$ cat src/rtl/fetch_pkg.sv
// Shared types and constants for the instruction fetch stage.
package fetch_pkg;

    typedef enum logic [1:0] {
        FETCH,
        WAIT,
        FLUSH
    } fetch_state_t;

    localparam int OPCODE_W        = 4;
    localparam int DEFAULT_PC_STEP = 4;

    // The opcode occupies the top OPCODE_W bits of an instruction word.
    function automatic int opcode_lsb(input int ilen);
        return ilen - OPCODE_W;
    endfunction

endpackage

$ cat src/rtl/fetch_fifo.sv
// Two-entry instruction buffer used by the prefetching fetch build.
module fetch_fifo #(
    parameter int WIDTH = 64
) (
    input  logic             clk,
    input  logic             rst_n,
    input  logic             push,
    input  logic [WIDTH-1:0] push_data,
    input  logic             pop,
    input  logic             flush,
    output logic [WIDTH-1:0] head,
    output logic [1:0]       count
);

    logic [WIDTH-1:0] mem [2];
    logic             rd_ptr;
    logic             wr_ptr;

    // NOTE: every sequential assignment uses <= so all registers update from pre-edge values.
    always_ff @(posedge clk or negedge rst_n) begin
        if (!rst_n) begin
            // NOTE: storage is reset too so the head reads zero out of reset; affordable only at two entries.
            mem[0] <= '0;
            mem[1] <= '0;
            rd_ptr <= 1'b0;
            wr_ptr <= 1'b0;
            count  <= 2'd0;
        end else if (flush) begin
            rd_ptr <= 1'b0;
            wr_ptr <= 1'b0;
            count  <= 2'd0;
        end else begin
            if (push) begin
                mem[wr_ptr] <= push_data;
                wr_ptr      <= !wr_ptr;
            end
            if (pop) begin
                rd_ptr <= !rd_ptr;
            end
            count <= count + 2'(push) - 2'(pop);
        end
    end

    assign head = mem[rd_ptr];

endmodule

$ cat src/rtl/fetch_unit.sv
// Instruction fetch stage: PC, req/gnt/rvalid memory port, valid/ready to decode.
// Define FETCH_PREFETCH_EN for the 2-entry prefetch buffer build.
module fetch_unit
    import fetch_pkg::*;
#(
    parameter int             XLEN     = 32,
    parameter int             ILEN     = 32,
    parameter logic [XLEN-1:0] RESET_PC = '0,
    parameter int             PC_STEP  = DEFAULT_PC_STEP
) (
    input  logic                clk,
    input  logic                rst_n,
    output logic                imem_req,
    output logic [XLEN-1:0]     imem_addr,
    input  logic                imem_gnt,
    input  logic                imem_rvalid,
    input  logic [ILEN-1:0]     imem_rdata,
    input  logic                redirect_valid,
    input  logic [XLEN-1:0]     redirect_pc,
    input  logic                id_ready,
    output logic                id_valid,
    output logic [ILEN-1:0]     id_instr,
    output logic [XLEN-1:0]     id_pc,
    output logic [OPCODE_W-1:0] id_opcode
);

    localparam int              OPCODE_LSB = opcode_lsb(ILEN);
    localparam logic [XLEN-1:0] STEP       = XLEN'(PC_STEP);

    logic [XLEN-1:0] pc;

    assign imem_addr = pc;
    assign id_opcode = id_instr[OPCODE_LSB +: OPCODE_W];

`ifdef FETCH_PREFETCH_EN
    logic [1:0]           outstanding;
    logic [1:0]           drop_cnt;
    logic [1:0]           count;
    logic [1:0]           live;
    logic                 pop;
    logic                 push;
    logic [XLEN-1:0]      rsp_pc;
    logic [XLEN+ILEN-1:0] head;

    assign id_valid = (count != 2'd0);
    assign pop      = id_valid && id_ready && !redirect_valid;
    assign push     = imem_rvalid && (drop_cnt == 2'd0) && !redirect_valid;
    // Live requests were issued back to back, so the oldest sits live steps behind pc.
    assign live     = outstanding - drop_cnt;
    assign rsp_pc   = pc - STEP * XLEN'(live);
    // rst_n gates the request so nothing is issued while reset is held.
    assign imem_req = rst_n && !redirect_valid &&
                      ((3'(count) + 3'(outstanding) - 3'(pop)) < 3'd2);

    fetch_fifo #(.WIDTH(XLEN + ILEN)) u_fifo (
        .clk       (clk),
        .rst_n     (rst_n),
        .push      (push),
        .push_data ({rsp_pc, imem_rdata}),
        .pop       (pop),
        .flush     (redirect_valid),
        .head      (head),
        .count     (count)
    );

    assign {id_pc, id_instr} = head;

    always_ff @(posedge clk or negedge rst_n) begin
        if (!rst_n) begin
            pc          <= RESET_PC;
            outstanding <= 2'd0;
            drop_cnt    <= 2'd0;
        end else if (redirect_valid) begin
            pc          <= redirect_pc;
            outstanding <= outstanding - 2'(imem_rvalid);
            drop_cnt    <= outstanding - 2'(imem_rvalid);
        end else begin
            if (imem_req && imem_gnt) begin
                pc <= pc + STEP;
            end
            outstanding <= outstanding + 2'(imem_req && imem_gnt) - 2'(imem_rvalid);
            if (imem_rvalid && drop_cnt != 2'd0) begin
                drop_cnt <= drop_cnt - 2'd1;
            end
        end
    end
`else
    fetch_state_t    state;
    logic [XLEN-1:0] req_pc;
    logic            out_free;

    assign out_free = !id_valid || id_ready;
    // rst_n gates the request so nothing is issued while reset is held.
    assign imem_req = rst_n && (state == FETCH) && out_free && !redirect_valid;

    always_ff @(posedge clk or negedge rst_n) begin
        if (!rst_n) begin
            state    <= FETCH;
            pc       <= RESET_PC;
            req_pc   <= RESET_PC;
            id_valid <= 1'b0;
            id_instr <= '0;
            id_pc    <= '0;
        end else if (redirect_valid) begin
            pc       <= redirect_pc;
            id_valid <= 1'b0;
            // A granted request that does not return this cycle must be drained.
            if (state != FETCH && !imem_rvalid) begin
                state <= FLUSH;
            end else begin
                state <= FETCH;
            end
        end else begin
            if (id_valid && id_ready) begin
                id_valid <= 1'b0;
            end
            case (state)
                FETCH: begin
                    if (imem_req && imem_gnt) begin
                        req_pc <= pc;
                        pc     <= pc + STEP;
                        state  <= WAIT;
                    end
                end
                WAIT: begin
                    if (imem_rvalid) begin
                        id_instr <= imem_rdata;
                        id_pc    <= req_pc;
                        id_valid <= 1'b1;
                        state    <= FETCH;
                    end
                end
                FLUSH: begin
                    if (imem_rvalid) begin
                        state <= FETCH;
                    end
                end
                default: state <= FETCH;
            endcase
        end
    end
`endif

endmodule

$ cat config.mk
export PLATFORM = ihp-sg13g2
export DESIGN_NAME = fetch_unit
export DESIGN_NICKNAME = d
export VERILOG_FILES = /design/src/rtl/fetch_pkg.sv /design/src/rtl/fetch_fifo.sv /design/src/rtl/fetch_unit.sv
export SDC_FILE = /design/constraint.sdc
export NUM_CORES = 1
export LEC_CHECK = 0
export ABC_AREA = 1
export ABC_CLOCK_PERIOD_IN_PS = 3200
export BUFFER_PORTS_ARGS = -buffer_cell sg13g2_buf_4
export CELL_PAD_IN_SITES_DETAIL_PLACEMENT = 0
export CELL_PAD_IN_SITES_GLOBAL_PLACEMENT = 1
export CORE_MARGIN = 20
export CORE_UTILIZATION = 40
export DETAILED_ROUTE_END_ITERATION = 10
export PLACE_DENSITY = 0.83
export SKIP_LAST_GASP = 1
export SLEW_MARGIN = 40
export SYNTH_ARGS = -nofsm -noshare
export SYNTH_HDL_FRONTEND = slang
export SYNTH_SLANG_ARGS = --single-unit
$ cat constraint.sdc
create_clock -name clk -period 3.2 [get_ports clk]
set_input_delay 0.64 -clock clk [delete_from_list [all_inputs] [get_ports clk]]
set_output_delay 0.64 -clock clk [all_outputs]
set_load 0.02 [all_outputs]
==> results.toml, run 1 <==
[sta]
final-hold-violation-count = 0
worst_clock_skew_ps = 5.07
tightestPinTransition_ps = 394
finalCritPeriodShare_pct = 88.7
fmax_mhz = 352
slew_headroom_pct = 84.3
fin_crit_ps = 2840
maxSlewViolCount = 0
finalSetupViolations = 0
tns_ps = 0
drv_fanout = 1
grt_setup_unrepaired = "false"

[setup_path]
path_cells = "nand2_2 > nor3_2 > nand4_1 > nor3_2 > nand4_1 > nor3_2 > nand4_1 > nor3_2 > nand4_1 > nor3_2 > inv_2 > nor2b_2 > nor2_1 > o21ai_1 > nand2_2"
required_ps = 3450
cp_slowest_cell = "nand4_1"
path_max_fanout = 5
cp_common_cell = "nor3_2"
start_kind = "register"
crit_path_start = "imem_addr[3]"
cp-end-kind = "register"
crit_arrival_ps = 3090
cpPeakStageDelay_ps = 310
r2r_end = "imem_addr[29]"
r2r-start = "imem_addr[3]"
reg2regPathDepth = 15
r2r_slack_ps = 360
crit_type = "register to register"

[drt]
vias = 4214
wl_um = 21900
drt_iter0_drc = 122
post_drt_wl_per_cell_um = 30.4
drtAntennaViolNets = 0
vias_per_cell = 5.84
drcViolationCount = 0
first_pass_iters = 4

[pwr]
p_per_area_mw_per_mm2 = 407
peakVddDrop_mv = 4.60
leakage_nw = 774
fin_total_pwr_mw = 5.78

[clock_tree]
clock-sinks = 131
cts_tree = "built"
clock_latency_ps = 370
cts-root-buf = "buf_8"
clk_pin_slew_worst_paths_ps = 20
cts_max_path_buffers = 3
ctsHoldBuffers = 0
h-tree-depth = 5
cts_buffers = 49
cts_resized = 0
cts_setup_buffers = 0

[floorplanning]
die_height_um = 198
fp.coreArea_mm2 = 0.0245
fp-row-count = 41
die_w_um = 198
taps = 0
dieArea_mm2 = 0.0393
start_util_pct = 41.0
pin_count = 172

[global_route]
grt_pass1_vias = 4612
busiest_layer = "Metal2"
metal2_usage_pct = 18.8
grtUsageTotal_pct = 7.54
grt-ovfl-total = 0
metal4_usage_pct = 0
grt_pass1_wl_um = 33100
grt_max_degree = 17
grtUsagemetal3_pct = 12.1
antenna_found_initial = 0

[worst_hold_path]
min_to = "req_pc[14]"
hp-start = "req_pc[14]"
hp-class = "register to register"
hold_depth = 2

[final_layout]
fillers = 1247
fin_nets = 791
final_util_pct = 58.0
area_growth_pct = 41.6
num_antenna_cells = 0
drive_gt1_share_pct = 32.3
final_cells = 722

[place]
dp_cells = 670
portBuffers = 171
routabilityCongestion = 0.569
place_hpwl_um = 17100

[run]
cap_violations = 0

[status]
violations = "fanout limit"
status = "complete, but fails checks"

[synthesis]
synth_area_mm2 = 0.0100
yosys_warnings = 1
syn-num-nets = 544
syn_inst = 474
ys_ff_latch = 131
yosysSeqAreaShare_pct = 64.0
ys_types = 27
avgSynthCellArea_um2 = 21.2
## sequential cells by signal, summed over array words and instances, names as in the netlist
register	count
imem_addr	32
id_valid	1
id_pc	32
req_pc	32
id_instr	32
state	2
## kinds of logic (layout without fill, tap and decap cells)
group | after synthesis | in the layout | synth area share [%]
XOR/XNOR | 12 | 12 | 1.74
flip-flops | 131 | 131 | 64.0
buffers and inverters | 68 | 316 | 4.34
multiplexers | 69 | 69 | 12.5
AO/OA/AOI/OAI | 85 | 85 | 8.17
AND/OR/NAND/NOR | 109 | 109 | 9.26
## cell type report
class | instances | area (um^2) | share of cell area (%)
inverter | 40 | 223 | 1.57
clock buffer | 49 | 1500 | 10.6
multi-input combinational | 275 | 3180 | 22.4
timing repair buffer | 224 | 2870 | 20.2
sequential | 131 | 6420 | 45.2
clock inverter | 3 | 16.3 | 0.115
## stage by stage
stage	hold slack [ps]	instance area, um^2	setup WS, ps
floorplan	268	10000	822
global placement	280	12700	510
detailed placement	282	12700	377
CTS	290	14200	365
global route	300	14200	30.3
finish	285	14200	361
## layout by cell type (no fill, tap or decap)
cell,instances
a21oi_1,4
a22oi_1,27
and2_1,2
and4_1,1
buf_1,53
buf_16,16
buf_4,171
buf_8,33
dfrbpq_1,131
inv_1,40
inv_2,3
mux2_1,68
mux2_2,1
nand2_1,60
nand2_2,2
nand2b_1,3
nand3_1,15
nand3b_1,2
nand4_1,5
nor2_1,10
nor2_2,1
nor2b_1,1
nor2b_2,1
nor3_1,1
nor3_2,5
o21ai_1,54
xnor2_1,11
xor2_1,1
## where the power goes
group,internal [mW],switching [mW]
Combinational,0.464,0.387
Clock,1.48,0.603
Sequential,2.69,0.151
Total,4.63,1.14
## worst max-delay path by stage
stage                                to  slack [ps]  cells after the start
final                     imem_addr[29]         360                     15
after global routing      imem_addr[29]          30                     15
after CTS                 imem_addr[29]         370                     15
after detailed placement  imem_addr[29]         380                     15
after global placement    imem_addr[29]         510                     15
after floorplan           imem_addr[29]         820                     15
## Yosys cell counts (all sizes together)
cell type	n	area [um^2]
nand3b	2	25.4
and4	1	14.5
o21ai	54	490
nor2	11	83.5
inv	40	223
nand2b	3	27.2
nand3	15	136
xor2	1	14.5
mux2	69	1250
nor2b	2	21.8
a22oi	27	293
and2	2	18.1
nand2	62	457
xnor2	11	160
dfrbpq	131	6420
a21oi	4	36.3
nand4	5	54.4
buf	28	212
nor3	6	90.7
## per-layer routing
layer   wire [um]  up-vias
Metal1          -     2224
Metal2      11600     1938
Metal3      10000       52
Metal4        326        0
Metal5          0        -
## critical path, delay by kind of cell (launching register included)
family	cells	cell delay (ps)
compound gates	1	60
buf+inv	1	100
flops	1	230
simple gates	13	2340
Note: power is estimated with default switching activity, not from simulation.
==> inputs of run 2 (changes only) <==
--- a/config.mk
+++ b/config.mk
@@ -12,6 +12,7 @@
 export CELL_PAD_IN_SITES_GLOBAL_PLACEMENT = 1
 export CORE_MARGIN = 20
 export CORE_UTILIZATION = 40
+export CTS_BUF_LIST = sg13g2_buf_4
 export DETAILED_ROUTE_END_ITERATION = 10
 export PLACE_DENSITY = 0.83
 export SKIP_LAST_GASP = 1
==> run 2 against run 1 <==
  * The run still ends with fanout limit unresolved
  * Critical path depth down 1
  * Total power fell by 19%
  * Via count up 0.19%
  * Utilization is 3.2 points lower
  * Combinational power barely moved
  * Critical path type unchanged
  * Critical endpoint is now imem_addr[31]
  * Largest power group unchanged
==> results.toml, run 2 (synthesis results as in run 1) <==
[pwr]
peakVddDrop_mv = 5.98
p_per_area_mw_per_mm2 = 348
fin_total_pwr_mw = 4.67
leakage_nw = 793

[floorplanning]
fp.coreArea_mm2 = 0.0245
die_w_um = 198
die_height_um = 198
fp-row-count = 41
taps = 0
pin_count = 172
dieArea_mm2 = 0.0393
start_util_pct = 41.0

[final_layout]
multiInputGateArea_mm2 = 0.00318
num_antenna_cells = 0
final_common_cell = "buf_4"
layout_common_cells = "buf_4, dfrbpq_1, mux2_1"
area.sequential_mm2 = 0.00642
fillers = 1318
fin_nets = 791
area_growth_pct = 33.7
drive_gt1_share_pct = 32.3

[clock_tree]
cts-root-buf = "buf_4"
cts_tree = "built"
cts_buffers = 49
clock_latency_ps = 390
h-tree-depth = 5
cts_setup_buffers = 0
cts_max_path_buffers = 3
clock-sinks = 131
clk_pin_slew_worst_paths_ps = 40
ctsHoldBuffers = 0
cts_resized = 0

[setup_path]
crit_type = "register to register"
required_ps = 3470
start_kind = "register"
path_max_fanout = 5
cp_common_cell = "nor3_2"
cp-end-kind = "register"
cpPeakStageDelay_ps = 310
crit_arrival_ps = 3130
cp_slowest_cell = "nand4_1"
path_cells = "nand2_2 > nor3_2 > nand4_1 > nor3_2 > nand4_1 > nor3_2 > nand4_1 > nor3_2 > nand4_1 > nor3_2 > nand3_1 > nand2_1 > nand3_1 > nand2_1"

[drt]
drcViolationCount = 0
wl_metal4_um = 208
vias_per_cell = 5.85
wirelength_metal2_um = 11600
vias = 4222
first_pass_iters = 4
drt_iter0_drc = 157
wl_um = 21800
drtAntennaViolNets = 0
post_drt_wl_per_cell_um = 30.3
dr_wl_metal3_um = 10100

[place]
portBuffers = 171
routabilityCongestion = 0.569
place_hpwl_um = 17100

[sta]
tightestPinTransition_ps = 410
fin_crit_ps = 2870
finalCritPeriodShare_pct = 89.6
fmax_mhz = 349
finalSetupViolations = 0
tns_ps = 0
slew_headroom_pct = 83.6
drv_fanout = 1
final-hold-violation-count = 0
fin_hold_ws_ps = 289
worst_clock_skew_ps = 9.91
grt_setup_unrepaired = "false"
maxSlewViolCount = 0

[global_route]
grt-ovfl-total = 0
antenna_found_initial = 0
grt_pass1_wl_um = 33000
grt_pass1_vias = 4593
grtUsageTotal_pct = 7.48
grt_max_degree = 17

[status]
violations = "fanout limit"
status = "complete, but fails checks"

[run]
cap_violations = 0

[worst_hold_path]
hp-class = "register to register"
-- run 2: critical path: cells and delay by family (launching register included) --
kind	cells	cell delay, ps
AND/OR/NAND/NOR	14	2510
flip-flops	1	230
-- run 2: metal layers --
| layer | global-route usage, % | part of all wire, % |
|---|---|---|
| Metal2 | 18.3 | 53 |
| Metal3 | 12.3 | 46 |
| Metal4 | 0 | 0.95 |
| Metal5 | 0 | 0.0046 |
-- run 2: final timing paths --
path                              startpoint             to  slack (ps)  depth (start not counted)
worst min register to register    req_pc[14]     req_pc[14]         290                          2
worst min-delay path              req_pc[14]     req_pc[14]         290                          2
min in group asynchronous              rst_n    id_instr[0]         490                          1
worst max register to register  imem_addr[3]  imem_addr[31]         330                         14
max in group asynchronous              rst_n   id_instr[25]        1310                          7
worst max-delay path            imem_addr[3]  imem_addr[31]         330                         14
-- run 2: power breakdown --
| part | switching, mW | internal, mW | total, mW |
|---|---|---|---|
| Sequential | 0.150 | 2.68 | 2.83 |
| Combinational | 0.387 | 0.464 | 0.852 |
| Clock | 0.429 | 0.560 | 0.990 |
| Total | 0.967 | 3.70 | 4.67 |
-- run 2: metrics by stage --
stage          cell area (um^2)  setup WS (ps)  cells  util [%]
2_1_floorplan             10000            822    474         -
3_3_place_gp              12700            510    670      51.8
3_5_place_dp              12700            377    670      51.8
4_1_cts                   13400            355    722      54.8
5_1_grt                   13400           37.4    722      54.8
6_report                  13400            332    722      54.8
-- run 2: cell type report --
class | count | area share [%]
Sequential cell | 131 | 47.8
Multi-Input combinational cell | 275 | 23.7
Timing Repair Buffer | 224 | 21.4
Clock buffer | 49 | 5.30
Inverter | 40 | 1.66
Clock inverter | 3 | 0.122
